**src/rtl/tt_seg_pkg.sv**
```systemverilog
// Shared definitions for the seven-segment counter blocks: switch fields,
// mode encoding and the hex glyph table.
package tt_seg_pkg;

  typedef enum logic [1:0] {
    MODE_HOLD = 2'b00,
    MODE_UP   = 2'b01,
    MODE_DOWN = 2'b10,
    MODE_LOAD = 2'b11
  } mode_e;

  localparam int UI_MODE_LSB  = 0;
  localparam int UI_MODE_MSB  = 1;
  localparam int UI_SPEED_LSB = 2;
  localparam int UI_SPEED_MSB = 3;
  localparam int UI_LOAD_LSB  = 4;
  localparam int UI_LOAD_MSB  = 7;

  typedef struct packed {
    logic [UI_LOAD_MSB-UI_LOAD_LSB:0]   load;
    logic [UI_SPEED_MSB-UI_SPEED_LSB:0] speed;
    logic [UI_MODE_MSB-UI_MODE_LSB:0]   mode;
  } ui_sw_t;

  // Segment bit 0 is 'a', active high.
  localparam logic [6:0] SEG_GLYPH [16] = '{
    7'h3F, 7'h06, 7'h5B, 7'h4F, 7'h66, 7'h6D, 7'h7D, 7'h07,
    7'h7F, 7'h6F, 7'h77, 7'h7C, 7'h39, 7'h5E, 7'h79, 7'h71
  };

  function automatic mode_e decode_mode(input logic [1:0] bits);
    return mode_e'(bits);
  endfunction

endpackage

```
**src/rtl/seg7_decode.sv**
```systemverilog
// Combinational hex nibble to seven-segment glyph lookup.
module seg7_decode
  import tt_seg_pkg::*;
(
  input  logic [3:0] nibble_i,
  output logic [6:0] seg_o
);

  assign seg_o = SEG_GLYPH[nibble_i];

endmodule

```
**src/rtl/tt_um_seg_counter.sv**
```systemverilog
// Switch-controlled up/down/load counter, nibbles scanned onto one digit.
// Optional macro TT_SEG_SATURATE_EN: UP/DOWN saturate instead of wrapping.
module tt_um_seg_counter
  import tt_seg_pkg::*;
#(
  parameter int CNT_W      = 8,
  parameter int PRESCALE_W = 22,
  parameter int SCAN_BIT   = 12
) (
  input  logic       clk,
  input  logic       rst_n,
  input  logic       ena,
  input  logic [7:0] ui_in,
  output logic [7:0] uo_out
);

  localparam int NIBBLES = CNT_W / 4;
  localparam int SCAN_W  = (NIBBLES > 1) ? $clog2(NIBBLES) : 1;
  localparam logic [SCAN_W-1:0] SCAN_LAST = SCAN_W'(NIBBLES - 1);

  logic [PRESCALE_W-1:0] prescaler_q, prescaler_d;
  logic [CNT_W-1:0]      counter_q, counter_d;
  logic [SCAN_W-1:0]     scan_q, scan_d;
  logic [7:0]            uo_q, uo_d;

  ui_sw_t                sw;
  mode_e                 mode;
  logic [PRESCALE_W-1:0] tick_mask;
  logic                  tick;
  logic                  scan_strobe;
  logic [CNT_W-1:0]      shifted;
  logic [3:0]            cur_nibble;
  logic [6:0]            seg;
  logic                  msd;

  assign sw   = ui_sw_t'(ui_in);
  assign mode = decode_mode(sw.mode);

  // Each speed step shortens the tick period by a factor of four.
  assign tick_mask   = {PRESCALE_W{1'b1}} >> {sw.speed, 1'b0};
  assign tick        = &(prescaler_q | ~tick_mask);
  assign scan_strobe = &prescaler_q[SCAN_BIT-1:0];

  assign prescaler_d = prescaler_q + PRESCALE_W'(1);

  always_comb begin
    counter_d = counter_q;
    case (mode)
      MODE_UP: begin
        if (tick) begin
`ifdef TT_SEG_SATURATE_EN
          if (counter_q != {CNT_W{1'b1}}) begin
            counter_d = counter_q + CNT_W'(1);
          end
`else
          counter_d = counter_q + CNT_W'(1);
`endif
        end
      end
      MODE_DOWN: begin
        if (tick) begin
`ifdef TT_SEG_SATURATE_EN
          if (counter_q != '0) begin
            counter_d = counter_q - CNT_W'(1);
          end
`else
          counter_d = counter_q - CNT_W'(1);
`endif
        end
      end
      MODE_LOAD: counter_d = CNT_W'(sw.load);
      default:   counter_d = counter_q;
    endcase
  end

  generate
    if (NIBBLES > 1) begin : g_scan
      always_comb begin
        scan_d = scan_q;
        if (scan_strobe) begin
          scan_d = (scan_q == SCAN_LAST) ? '0 : scan_q + SCAN_W'(1);
        end
      end
      assign msd = (scan_q == SCAN_LAST);
    end else begin : g_noscan
      assign scan_d = '0;
      assign msd    = 1'b0;
    end
  endgenerate

  // Display is built from the registered state, so it lags by one edge.
  assign shifted    = counter_q >> {scan_q, 2'b00};
  assign cur_nibble = shifted[3:0];

  seg7_decode u_seg7_decode (
    .nibble_i (cur_nibble),
    .seg_o    (seg)
  );

  assign uo_d = {msd, seg};

  always_ff @(posedge clk) begin
    if (!rst_n) begin
      prescaler_q <= '0;
      counter_q   <= '0;
      scan_q      <= '0;
      uo_q        <= 8'h3F;
    end else if (ena) begin
      prescaler_q <= prescaler_d;
      counter_q   <= counter_d;
      scan_q      <= scan_d;
      uo_q        <= uo_d;
    end
  end

  assign uo_out = uo_q;

endmodule
```
**config.mk**
```make
export PLATFORM = asap7
export DESIGN_NAME = tt_um_seg_counter
export DESIGN_NICKNAME = d
export VERILOG_FILES = /design/src/rtl/tt_seg_pkg.sv /design/src/rtl/seg7_decode.sv /design/src/rtl/tt_um_seg_counter.sv
export SDC_FILE = /design/constraint.sdc
export NUM_CORES = 1
export LEC_CHECK = 0
export CORE_MARGIN = 1.2
export CORE_UTILIZATION = 45
export CORNER = TC
export CTS_BUF_LIST = BUFx4_ASAP7_75t_R BUFx8_ASAP7_75t_R BUFx16f_ASAP7_75t_R
export CTS_CLUSTER_SIZE = 24
export DETAILED_ROUTE_END_ITERATION = 10
export DONT_BUFFER_PORTS = 1
export REMOVE_ABC_BUFFERS = 1
export SLEW_MARGIN = 40
export SYNTH_ARGS = -nofsm -noshare
export SYNTH_HDL_FRONTEND = slang
export SYNTH_SLANG_ARGS = --single-unit
```
**constraint.sdc**
```tcl
# times in ps, capacitances in fF
create_clock -name clk -period 1190 [get_ports clk]
set_clock_uncertainty 15 [all_clocks]
set_input_delay 238 -clock clk [delete_from_list [all_inputs] [get_ports clk]]
set_output_delay 238 -clock clk [all_outputs]
set_load 2 [all_outputs]
```
; After elaboration in Yosys (flattened, before gate mapping)
; Memory sizes are Yosys's and may differ from the RTL's. A register that Yosys moved wholly into a read port is not among the register bits.
; Cells that the tools add are included.
[word_totals]
register_bits = 39
romBits = 112
input_bits = 11
out_inout_bits = 8
elab_cells = 31
mem_count = 1
[classes]
n_addsub = 4
order_cmp = 1
eq_ne = 5
shift = 2
muxes = 6
bitwise_logic = 3
reduce_logical = 5
[memory_table]
columns = name, depth, width, read_ports, rd_clocked_by_memory_dff, write_ports, line_no
row1 = (no name shown), 16, 7, 1, 1, 0, seg7_decode.sv:9  ; assign seg_o = SEG_GLYPH[nibble_i];
[ops]
columns = op, n
row1 = 8-bit one-hot mux with 3 select lines, 1
row2 = "22-bit by 1-bit adder with 22-bit output, second input constant", 1
row3 = 22-bit NOT, 1
row4 = 22-bit bitwise OR, 1
row5 = 22-bit AND reduction, 1
row6 = "22-bit by 3-bit >> shifter with 22-bit output, first input constant", 1
row7 = 8-bit 2-to-1 mux, 2
row8 = 7-bit 2-to-1 mux, 2
row9 = 13-bit AND reduction, 1
row10 = "8-bit by 1-bit adder with 8-bit output, second input constant", 1
row11 = 8-bit by 3-bit >> shifter with 4-bit output, 1
row12 = "8-bit by 1-bit subtractor with 8-bit output, second input constant", 1
row13 = "5-bit >= comparator, second input constant", 1
row14 = 4-bit NOT with 5-bit output, 1
row15 = "2-bit == test, second input constant", 2
row16 = "2-bit inequality test, second input constant", 2
row17 = 4-bit AND reduction, 1
row18 = 3-bit nonzero test, 1
row19 = "2-bit by 1-bit == test with 1-bit output, second input constant", 1
row20 = "1-bit adder, second input constant", 1
row21 = 1-bit logical NOT, 1
row22 = 1-bit 2-to-1 mux, 1

; Logic depth before layout (Yosys ltp)
; Gate-level depths: netlist of run 1.
[logic_depth]
word_depth = 6
ltp_mapped = 11
mapped_depth_nobuf = 10

; Hierarchy
; From an unflattened synthesis of run 1, not the netlist that was laid out.
[hier_totals]
hier_cells = 282
area_unflattened_um2 = 34.555
[modules_own_cells]
columns = module, n_inst, cells_per_inst, area_per_inst_um2, seq_area_each_um2
row1 = tt_um_seg_counter, 1, 246, 31.012, 11.372
row2 = seg7_decode, 1, 36, 3.543, 0.000

; Least setup slack after synthesis of run 1
; No wires, ideal clock.
[synth_timing]
path_kind = input -> register
start = input port ui_in[0]
end = register counter_q[2]
setup_time_ps = 6.8
t_arrival_ps = 546.5
required_ps = 1168.2
slack_ps = 621.7
cell_stages = 11
cell_sequence = BUFx2 > INVx1 > NAND2x1 > INVx2 > FAx1 > XNOR2x2 > NOR2x1 > AO21x1 > AO21x1 > OR2x2 > OA211x2
[synth_between]
elab_chain_len = 3
[synth_rtl]
columns = item, line_no
row1 = "start, declared", tt_um_seg_counter.sv:13  ; input logic [7:0] ui_in,
row2 = 2-bit by 1-bit == test with 1-bit output or 2-bit == test (tied branches), tt_um_seg_counter.sv:48  ; case (mode)
row3 = 2-bit inequality test (no line) or 3-bit nonzero test (tied branches), -
row4 = 4-bit AND reduction (no line), -
row5 = "end signal, assigned", tt_um_seg_counter.sv:110  ; counter_q <= counter_d;
row6 = "end, declared", tt_um_seg_counter.sv:22  ; logic [CNT_W-1:0] counter_q, counter_d;
; Parallel ways exist; a longest one is shown, timed or not.
; A chain may end at the register's enable or synchronous reset.

; Worst setup path after layout of run 1
; Ends and elaborated chain as after synthesis.

==> flow_metrics.tcl, run 1 <==
set metrics [dict create \
    status "finished, final reports clean" \
    core_um2 72.8 \
    post-route-min-period_ps 494 \
    ys_ff_latch 39 \
    cp_data_arrival_time_ps 529 \
    cts_resized 0 \
    synth_top_area_frac 0.328 \
    hold_path_class "reg2reg" \
    ctsHtreeMaxLevel 2 \
    cpPeakStageDelay_ps 58 \
    multi_input_area_um2 21.1 \
    first_pass_iters 5 \
    crit_type "in2reg" \
    clk_pin_slew_ps 24 \
    syn_area_um2 34.7 \
    gr-total-overflow 0 \
    reg2reg_from "prescaler_q[3]$_SDFFE_PN0P_" \
    synth.avg_cell_area_um2 0.122 \
    grt_setup_unrepaired "false" \
    crit_top_cell "AO21x1" \
    grt_util_m2 0.142 \
    path_cells "INVx1 -> NAND2x1 -> INVx2 -> FAx1 -> XNOR2x2 -> NOR2x1 -> AO21x1 -> AO21x1 -> OR2x2 -> OA211x2" \
    cts_tree "built" \
    mostFrequentLayoutCell "DFFHQNx1" \
    clock_latency_ps 56 \
    max_freq_mhz 2020 \
    netlist_instances 284 \
    use_m3 0.106 \
    finalSetupViolCount 0 \
    fillers 387 \
    p_per_area_nw_per_um2 2030 \
    clockBufferDepth 2 \
    rr_worst_depth 6 \
    grt_use_m4 0.0249 \
    die_x_um 11.2 \
    boundaryPins 19 \
    slew_headroom 0.670 \
    drc 0 \
    mostFrequentLayoutCells "DFFHQNx1, INVx1, NAND2x1" \
    drive_gt1_frac 0.304 \
    vias 2355 \
    syn2layout_area_growth_pct 3.91 \
    vdd_drop_max_mv 0.573 \
    grt_pass1_wl_um 976 \
    critPathCaptureType "flip-flop" \
    start_util 0.477 \
    yosysUniqueCellTypes 31 \
    worstHoldStart "prescaler_q[15]$_SDFFE_PN0P_" \
    num_antenna_cells 0 \
    place.gp.congestion 0.546 \
    row_count 31 \
    numCtsBuffers 5 \
    place_hpwl_um 403 \
    regArea_um2 11.4 \
    post_drt_wl_per_cell_um 1.70 \
    die_area_um2 125 \
    cts.hold.buffers_added 0 \
    hold_violations 0 \
    maxCapViolCount 0 \
    grt_max_degree 41 \
    worstSetupStartpoint "ui_in[0]" \
    top_usage_layer "M2" \
    cp.required_ps 1225 \
    io_buffers 0 \
    synth_area_leaders "DFFHQNx1, OA211x2, NAND2x1" \
    period_share 0.415 \
    timing.critical_path.from_type "input port" \
    slew_viol_final 0 \
    ys_seq_area_frac 0.328 \
    cts_root_buf "BUFx4" \
    yosysWarnings 1 \
    final_core_util 0.496 \
    fin_nets 288 \
    postCtsSetupBuffers 0 \
    finalSetupTns_ps 0 \
    drtAntennaViolNets 0 \
    wirelength_um 573 \
    die_height_um 11.2 \
    grtUsageTotal 0.0582 \
    synth_top_area_cell "DFFHQNx1" \
    crit_fanout 9 \
    slowest_stage "FAx1" \
    vias_per_cell 6.97 \
    drtIter0Drc 77 \
    grt_pass1_vias 2196 \
    tightestPinTransition_ps 106 \
    min_path_cells 2 \
    async_reset_ff_frac 0 \
    cts.sinks 39 \
    cellLeakagePower_nw 31.5 \
    synth_top_flop_cell "DFFHQNx1" \
]
through the flow:
stage	worst slack [ps]	power, mW	hold WS [ps]	area [µm²]	std cells
4_1_cts	700	0.0740	50.8	36.1	338
5_1_grt	692	0.0756	54.6	36.1	338
2_1_floorplan	660	0.0523	48.8	33.6	269
3_3_place_gp	645	0.0533	50.5	35.4	331
6_report	696	0.0733	50.4	36.1	338
3_5_place_dp	642	0.0532	51.0	35.4	331
final timing paths:
path,slack [ps],end
worst max-delay path,696,counter_q[2]$_SDFFE_PN0P_
worst min-delay path,50,prescaler_q[15]$_SDFFE_PN0P_
worst max register to register,830,prescaler_q[14]$_SDFFE_PN0P_
worst min register to register,50,prescaler_q[15]$_SDFFE_PN0P_
logic make-up after synthesis:
family / synth area share
DFF: 0.328
and+or+nand+nor: 0.323
AOI/OAI and AO/OA: 0.229
buffers and inverters: 0.0647
xor gates and xnor gates: 0.0462
adders and majority gates: 0.00966
critical path, delay by kind of cell:
family / cells / cell delay, ps
compound gates: 3 / 78
xor+xnor: 1 / 45
fa+ha+maj: 1 / 58
buf+inv: 2 / 42
simple gates: 3 / 67
per-layer routing:
layer	wire, µm	part of all wire	vias up
M3	262	0.46	68
M7	0	0	-
M5	6	0.010	0
M1	-	-	987
M2	259	0.45	1292
M4	45	0.079	8
M6	0	0	0
sequential cells by signal, summed over array words and instances, names as in the netlist:
name / flops
counter_q: 8
msd: 1
prescaler_q: 22
uo_out: 8
Yosys cell counts (all sizes together), types with 4 or more instances:
library cell / number
OA21: 11
OR5: 4
AND4: 6
AND2: 18
AO32: 6
XOR2: 5
NOR2: 9
OA211: 16
XNOR2: 5
AND3: 16
NAND2: 21
AO21: 16
OR2: 16
INV: 25
OR3: 17
DFFHQN: 39
BUF: 15
OAI21: 13
OR4: 13
AOI21: 4
where the power goes:
group	switching, mW	internal (mW)	total (mW)
Sequential	0.00141	0.0399	0.0413
Combinational	0.00490	0.00540	0.0103
Clock	0.0133	0.00840	0.0217
final cells by class:
| type | count | share of cell area |
|---|---|---|
| multi-input combinational | 205 | 0.585 |
| sequential | 39 | 0.315 |
| tap | 62 | 0.0501 |
| inverter | 25 | 0.0311 |
| clock buffer | 5 | 0.0141 |
| clock inverter | 2 | 0.00445 |
Note: power is estimated with default switching activity, not from simulation.
==> run 2, diff against run 1 <==
==> constraint.sdc (replaced) <==
# times in ps, capacitances in fF
create_clock -name clk -period 410 [get_ports clk]
set_clock_uncertainty 15 [all_clocks]
set_input_delay 82 -clock clk [delete_from_list [all_inputs] [get_ports clk]]
set_output_delay 82 -clock clk [all_outputs]
set_load 2 [all_outputs]
==> run 2 against run 1 <==
Net effect:
- global-route usage up 0.15 points
- combinational power rose to 2.9 times the previous value
- routed wire length up 3.1%
- core utilization up 0.68 points
- via count up 1.3%
- worst hold slack worse by 36 ps
- register-to-register slack worse by 770 ps
- sequential share of layout area down 0.43 points
- design area up 1.4%
- total power rose to 3.2 times the previous value
- first-iteration DRC count down 29%
- critical path type is now reg2reg
- largest power group unchanged
- highest routed layer unchanged
==> flow_metrics.tcl, run 2 (synthesized netlist as in run 1, its figures left out) <==
set metrics [dict create \
    fin_nets 290 \
    p_seq_frac 0.515 \
    num_antenna_cells 0 \
    largest_reg_flops 22 \
    place_hpwl_um 416 \
    cts.hold.buffers_added 0 \
    grt_pass1_vias 2175 \
    period_share 0.843 \
    crit_type "reg2reg" \
    first_pass_iters 4 \
    final_core_util 0.503 \
    min_path_cells 1 \
    drtAntennaViolNets 0 \
    status "finished, final reports clean" \
    post-route-min-period_ps 346 \
    vdd_drop_max_mv 1.92 \
    worstHoldStart "ena" \
    finalSetupTns_ps 0 \
    p_sw_frac 0.247 \
    start_util 0.477 \
    hold_violations 0 \
    p_sw_mw 0.0576 \
    postCtsSetupBuffers 0 \
    clock_latency_ps 56 \
    rr_worst_depth 8 \
    gr-total-overflow 0 \
    grt_max_degree 41 \
    hold_path_class "in2reg" \
    drtIter0Drc 55 \
    vias 2385 \
    post_drt_wl_per_cell_um 1.73 \
    cts_root_buf "BUFx4" \
    reg2reg_from "counter_q[0]$_SDFFE_PN0P_" \
    timing.critical_path.from_type "flip-flop" \
    ctsHtreeMaxLevel 2 \
    p_int_mw 0.175 \
    clk_pin_slew_ps 25 \
    die_height_um 11.2 \
    cts_resized 0 \
    max_freq_mhz 2890 \
    combPwrFrac 0.130 \
    grtUsageTotal 0.0597 \
    numCtsBuffers 5 \
    drc 0 \
    crit_fanout 7 \
    p_per_area_nw_per_um2 6360 \
    cp_data_arrival_time_ps 383 \
    io_buffers 0 \
    cellLeakagePower_nw 32.3 \
    clkPwrFrac 0.355 \
    maxCapViolCount 0 \
    core_um2 72.8 \
    vias_per_cell 6.99 \
    drive_gt1_frac 0.312 \
    die_area_um2 125 \
    mostFrequentLayoutCell "DFFHQNx1" \
    row_count 31 \
    grt_setup_unrepaired "false" \
    critPathCaptureType "flip-flop" \
    wirelength_um 591 \
    cp.required_ps 447 \
    tightestPinTransition_ps 106 \
    worstSetupStartpoint "counter_q[0]$_SDFFE_PN0P_" \
    cts_tree "built" \
    place.gp.congestion 0.552 \
    syn2layout_area_growth_pct 5.33 \
    grt_pass1_wl_um 987 \
    slew_headroom 0.667 \
    largest-register "prescaler_q" \
    fillers 417 \
    power_mw 0.233 \
    cts.sinks 39 \
    clockBufferDepth 2 \
    boundaryPins 19 \
    die_x_um 11.2 \
    finalSetupViolCount 0 \
    slew_viol_final 0 \
    mostFrequentLayoutCells "DFFHQNx1, INVx1, NAND2x1" \
]
==> run 2: path summary, 6_finish.rpt <==
path	endpoint	slack, ps
setup / recovery	counter_q[2]$_SDFFE_PN0P_	64
hold / removal	uo_out[1]$_SDFFE_PN1P_	15
setup reg to reg	counter_q[2]$_SDFFE_PN0P_	64
hold reg to reg	prescaler_q[15]$_SDFFE_PN0P_	53
==> run 2: per-layer routing <==
layer / up-vias / wire length [µm] / part of all wire / GRT usage
M7: - / 0 / 0 / 0
M5: 0 / 7 / 0.012 / 0.0130
M3: 89 / 266 / 0.45 / 0.112
M2: 1295 / 264 / 0.45 / 0.138
M4: 9 / 53 / 0.090 / 0.0281
M1: 992 / - / - / -
M6: 0 / 0 / 0 / 0
==> run 2: cell type report <==
| class | instances | area, µm² | share of cell area |
|---|---|---|---|
| repair buffers | 2 | 0.175 | 0.00478 |
| well taps | 62 | 1.81 | 0.0494 |
| flip-flops and latches | 39 | 11.4 | 0.311 |
| multi-input cells | 205 | 21.1 | 0.577 |
| clock inverters | 1 | 0.0583 | 0.00159 |
| clock buffers | 7 | 0.933 | 0.0255 |
| inverters | 25 | 1.12 | 0.0307 |
==> run 2: power by group through the flow <==
| stage | combinational, mW | clock [mW] | sequential, mW |
|---|---|---|---|
| detailed placement | 0.0302 | 0 | 0.125 |
| global placement | 0.0301 | 0 | 0.125 |
| finish | 0.0302 | 0.0825 | 0.120 |
| CTS | 0.0302 | 0.0842 | 0.120 |
| global route | 0.0317 | 0.0877 | 0.120 |
| floorplan | 0.0278 | 0 | 0.124 |
==> run 2: critical path: stages, from the launching register on <==
cell and delay, ps:
DFFHQNx1 79, INVx1 32, FAx1 60, XNOR2x2 45
NOR2x1 10, AO21x1 22, AO21x1 21, OR2x2 21
OA211x2 34
==> run 2: per-stage QoR <==
stage,hold slack [ps],instances,area [µm²],setup slack [ps]
final,14.5,341,36.6,64.3
after floorplan,48.8,269,33.6,36.2
after CTS,13.2,341,36.6,64.7
after detailed placement,54.0,333,35.6,38.6
after global placement,50.7,333,35.6,44.4
after global routing,12.5,341,36.6,54.9
==> run 3, diff against run 2 <==
--- a/config.mk
+++ b/config.mk
@@ -5,6 +5,7 @@
 export SDC_FILE = /design/constraint.sdc
 export NUM_CORES = 1
 export LEC_CHECK = 0
+export ABC_AREA = 1
 export CORE_MARGIN = 1.2
 export CORE_UTILIZATION = 45
 export CORNER = TC
==> constraint.sdc (replaced) <==
# times in ps, capacitances in fF
create_clock -name clk -period 340 [get_ports clk]
set_clock_uncertainty 15 [all_clocks]
set_input_delay 68 -clock clk [delete_from_list [all_inputs] [get_ports clk]]
set_output_delay 68 -clock clk [all_outputs]
set_load 2 [all_outputs]
==> run 3 against run 2 <==
Net effect:
- synthesized cell count is 18% higher
- worst hold slack got worse by 10 ps
- global-route usage increased by 0.11 points
- critical path depth decreased by 1
- largest power group unchanged
- critical endpoint is now uo_out[1]$_SDFFE_PN1P_
- fmax up 14%
- worst setup slack got worse by 28 ps
- non-clock buffer count grew 7
- routed wire length rose by 11%
- synthesized area is 13% higher
==> flow_metrics.tcl, run 3 <==
set metrics [dict create \
    max_freq_mhz 3290 \
    multi_input_area_um2 24.0 \
    die_height_um 11.7 \
    wirelength_um 656 \
    first_pass_iters 2 \
    syn_area_um2 39.2 \
    path_cells "NAND2x1 -> OAI21x1 -> NAND2x1 -> NAND2x1 -> OA21x2 -> AO21x1 -> AO21x1" \
    gr-total-overflow 0 \
    slew_headroom 0.605 \
    yosysUniqueCellTypes 36 \
    p_per_area_nw_per_um2 6690 \
    netlist_instances 336 \
    finalSetupViolCount 0 \
    period_share 0.894 \
    core_um2 85.3 \
    ys_seq_area_frac 0.290 \
    die_x_um 11.7 \
    regArea_um2 11.4 \
    maxCapViolCount 0 \
    post-route-min-period_ps 304 \
    fin_nets 355 \
    postCtsSetupBuffers 0 \
    io_buffers 0 \
    slowest_stage "DFFHQNx1" \
    mostFrequentLayoutCells "INVx1, DFFHQNx1, NAND2x1" \
    hold_path_class "in2reg" \
    grt_pass1_vias 2561 \
    grt_pass1_wl_um 1100 \
    hold_ws_ps 4.23 \
    syn2layout_area_growth_pct 6.77 \
    mostFrequentLayoutCell "INVx1" \
    boundaryPins 19 \
    fillers 492 \
    cellLeakagePower_nw 33.9 \
    grtUsageTotal 0.0608 \
    reg2reg_to "uo_out[1]$_SDFFE_PN1P_" \
    synth.most_common_cell "INVx1" \
    cp.required_ps 379 \
    synth_common_cells "INVx1, DFFHQNx1, NAND2x1, NOR2x1, OAI21x1" \
    critPathCaptureType "flip-flop" \
    drc 0 \
    tightestPinTransition_ps 127 \
    largest-register "prescaler_q" \
    vias_per_cell 6.25 \
    async_reset_ff_frac 0 \
    status "finished, final reports clean" \
    row_count 34 \
    drtIter0Drc 16 \
    place.gp.congestion 0.520 \
    vdd_drop_max_mv 1.84 \
    crit_top_cell "NAND2x1" \
    cpPeakStageDelay_ps 90 \
    cts_root_buf "BUFx4" \
    clock_latency_ps 57 \
    grt_setup_unrepaired "false" \
    worstHoldStart "ena" \
    r2r_slack_ps 36 \
    final_core_util 0.491 \
    vias 2576 \
    cts_tree "built" \
    cts_resized 0 \
    cts.sinks 39 \
    slew_viol_final 0 \
    dpl_cell_area_um2 40.7 \
    cp_data_arrival_time_ps 343 \
    min_path_cells 2 \
    yosysWarnings 1 \
    clk_pin_slew_ps 24 \
    whs_endpoint "prescaler_q[12]$_SDFFE_PN0P_" \
    synth_top_area_frac 0.290 \
    final_area_um2 41.8 \
    place_hpwl_um 496 \
    finalSetupTns_ps 0 \
    numCtsBuffers 5 \
    synth_top_area_cell "DFFHQNx1" \
    ctsHtreeMaxLevel 2 \
    ys_ff_latch 39 \
    num_antenna_cells 0 \
    crit_fanout 10 \
    synth.avg_cell_area_um2 0.117 \
    dp_worst_setup_slack_ps 36.9 \
    post_drt_wl_per_cell_um 1.59 \
    timing.critical_path.from_type "flip-flop" \
    drive_gt1_frac 0.206 \
    reg2reg_from "msd$_SDFFE_PN0P_" \
    largest_reg_flops 22 \
    synth_top_flop_cell "DFFHQNx1" \
    start_util 0.460 \
    drtAntennaViolNets 0 \
    rr_worst_depth 7 \
    synth_area_leaders "DFFHQNx1, NAND2x1, OAI21x1" \
    die_area_um2 138 \
    crit_type "reg2reg" \
    grt_max_degree 17 \
    hold_violations 0 \
    finalWorstSetupSlack_ps 36.1 \
    clockBufferDepth 2 \
]
run 3: cell types whose count changed in the layout (fill, tap and decap cells not counted), sizes merged, moves of 12 or more:
cell   delta
INV      +41
OAI21    +13
OA211    -15
OR2      -14
NAND2    +18
OR4      -12
AND2     -12
OR3      -15
AOI21    +16
NOR2     +25
run 3: final cells by class:
type,count,area share
clock buffers,6,0.0164
clock inverters,2,0.00314
inverters,65,0.0714
multi-input cells,223,0.572
flip-flops and latches,39,0.272
well taps,68,0.0474
repair buffers,9,0.0174
run 3: worst max-delay path: cells and delay by family, from the launching register on:
kind	cells	cell delay (ps)
DFF	1	90
AOI/OAI and AO/OA	4	105
and+or+nand+nor	3	89
run 3: worst max path at each step:
stage,start,end,depth (start not counted)
floorplan,ena,counter_q[4]$_SDFFE_PN0P_,8
global route,msd$_SDFFE_PN0P_,uo_out[1]$_SDFFE_PN1P_,7
CTS,msd$_SDFFE_PN0P_,uo_out[1]$_SDFFE_PN1P_,7
detailed placement,ena,prescaler_q[19]$_SDFFE_PN0P_,9
global placement,ena,prescaler_q[19]$_SDFFE_PN0P_,9
finish,msd$_SDFFE_PN0P_,uo_out[1]$_SDFFE_PN1P_,7
run 3: cells by family after synthesis:
logic type,synth area share
AOI/OAI and AO/OA,0.258
xor gates and xnor gates,0.0458
adders and majority gates,0.00521
buffers and inverters,0.0986
DFF,0.290
and+or+nand+nor,0.302
run 3: report_power, final:
| part | total (mW) | switching (mW) | internal [mW] |
|---|---|---|---|
| combinational | 0.0525 | 0.0305 | 0.0219 |
| clock | 0.0849 | 0.0465 | 0.0384 |
| sequential | 0.143 | 0.00308 | 0.140 |
| total | 0.280 | 0.0801 | 0.200 |
run 3: metal layers:
| layer | up-vias | track usage | routed length [µm] |
|---|---|---|---|
| M2 | 1411 | 0.130 | 279 |
| M5 | 0 | 0.0106 | 8 |
| M1 | 1081 | - | - |
| M6 | 0 | 0 | 0 |
| M7 | - | 0 | 0 |
| M3 | 76 | 0.130 | 320 |
| M4 | 8 | 0.0228 | 48 |
run 3: repair_timing:
item                                   CTS  global route
endpoints found under the hold margin   19             1
hold buffers                             3             1
setup endpoints to repair                0             0
run 3: through the flow:
step | total power, mW | cells
finish | 0.280 | 412
global route | 0.289 | 412
CTS | 0.283 | 411
detailed placement | 0.198 | 400
global placement | 0.198 | 400
floorplan | 0.193 | 327
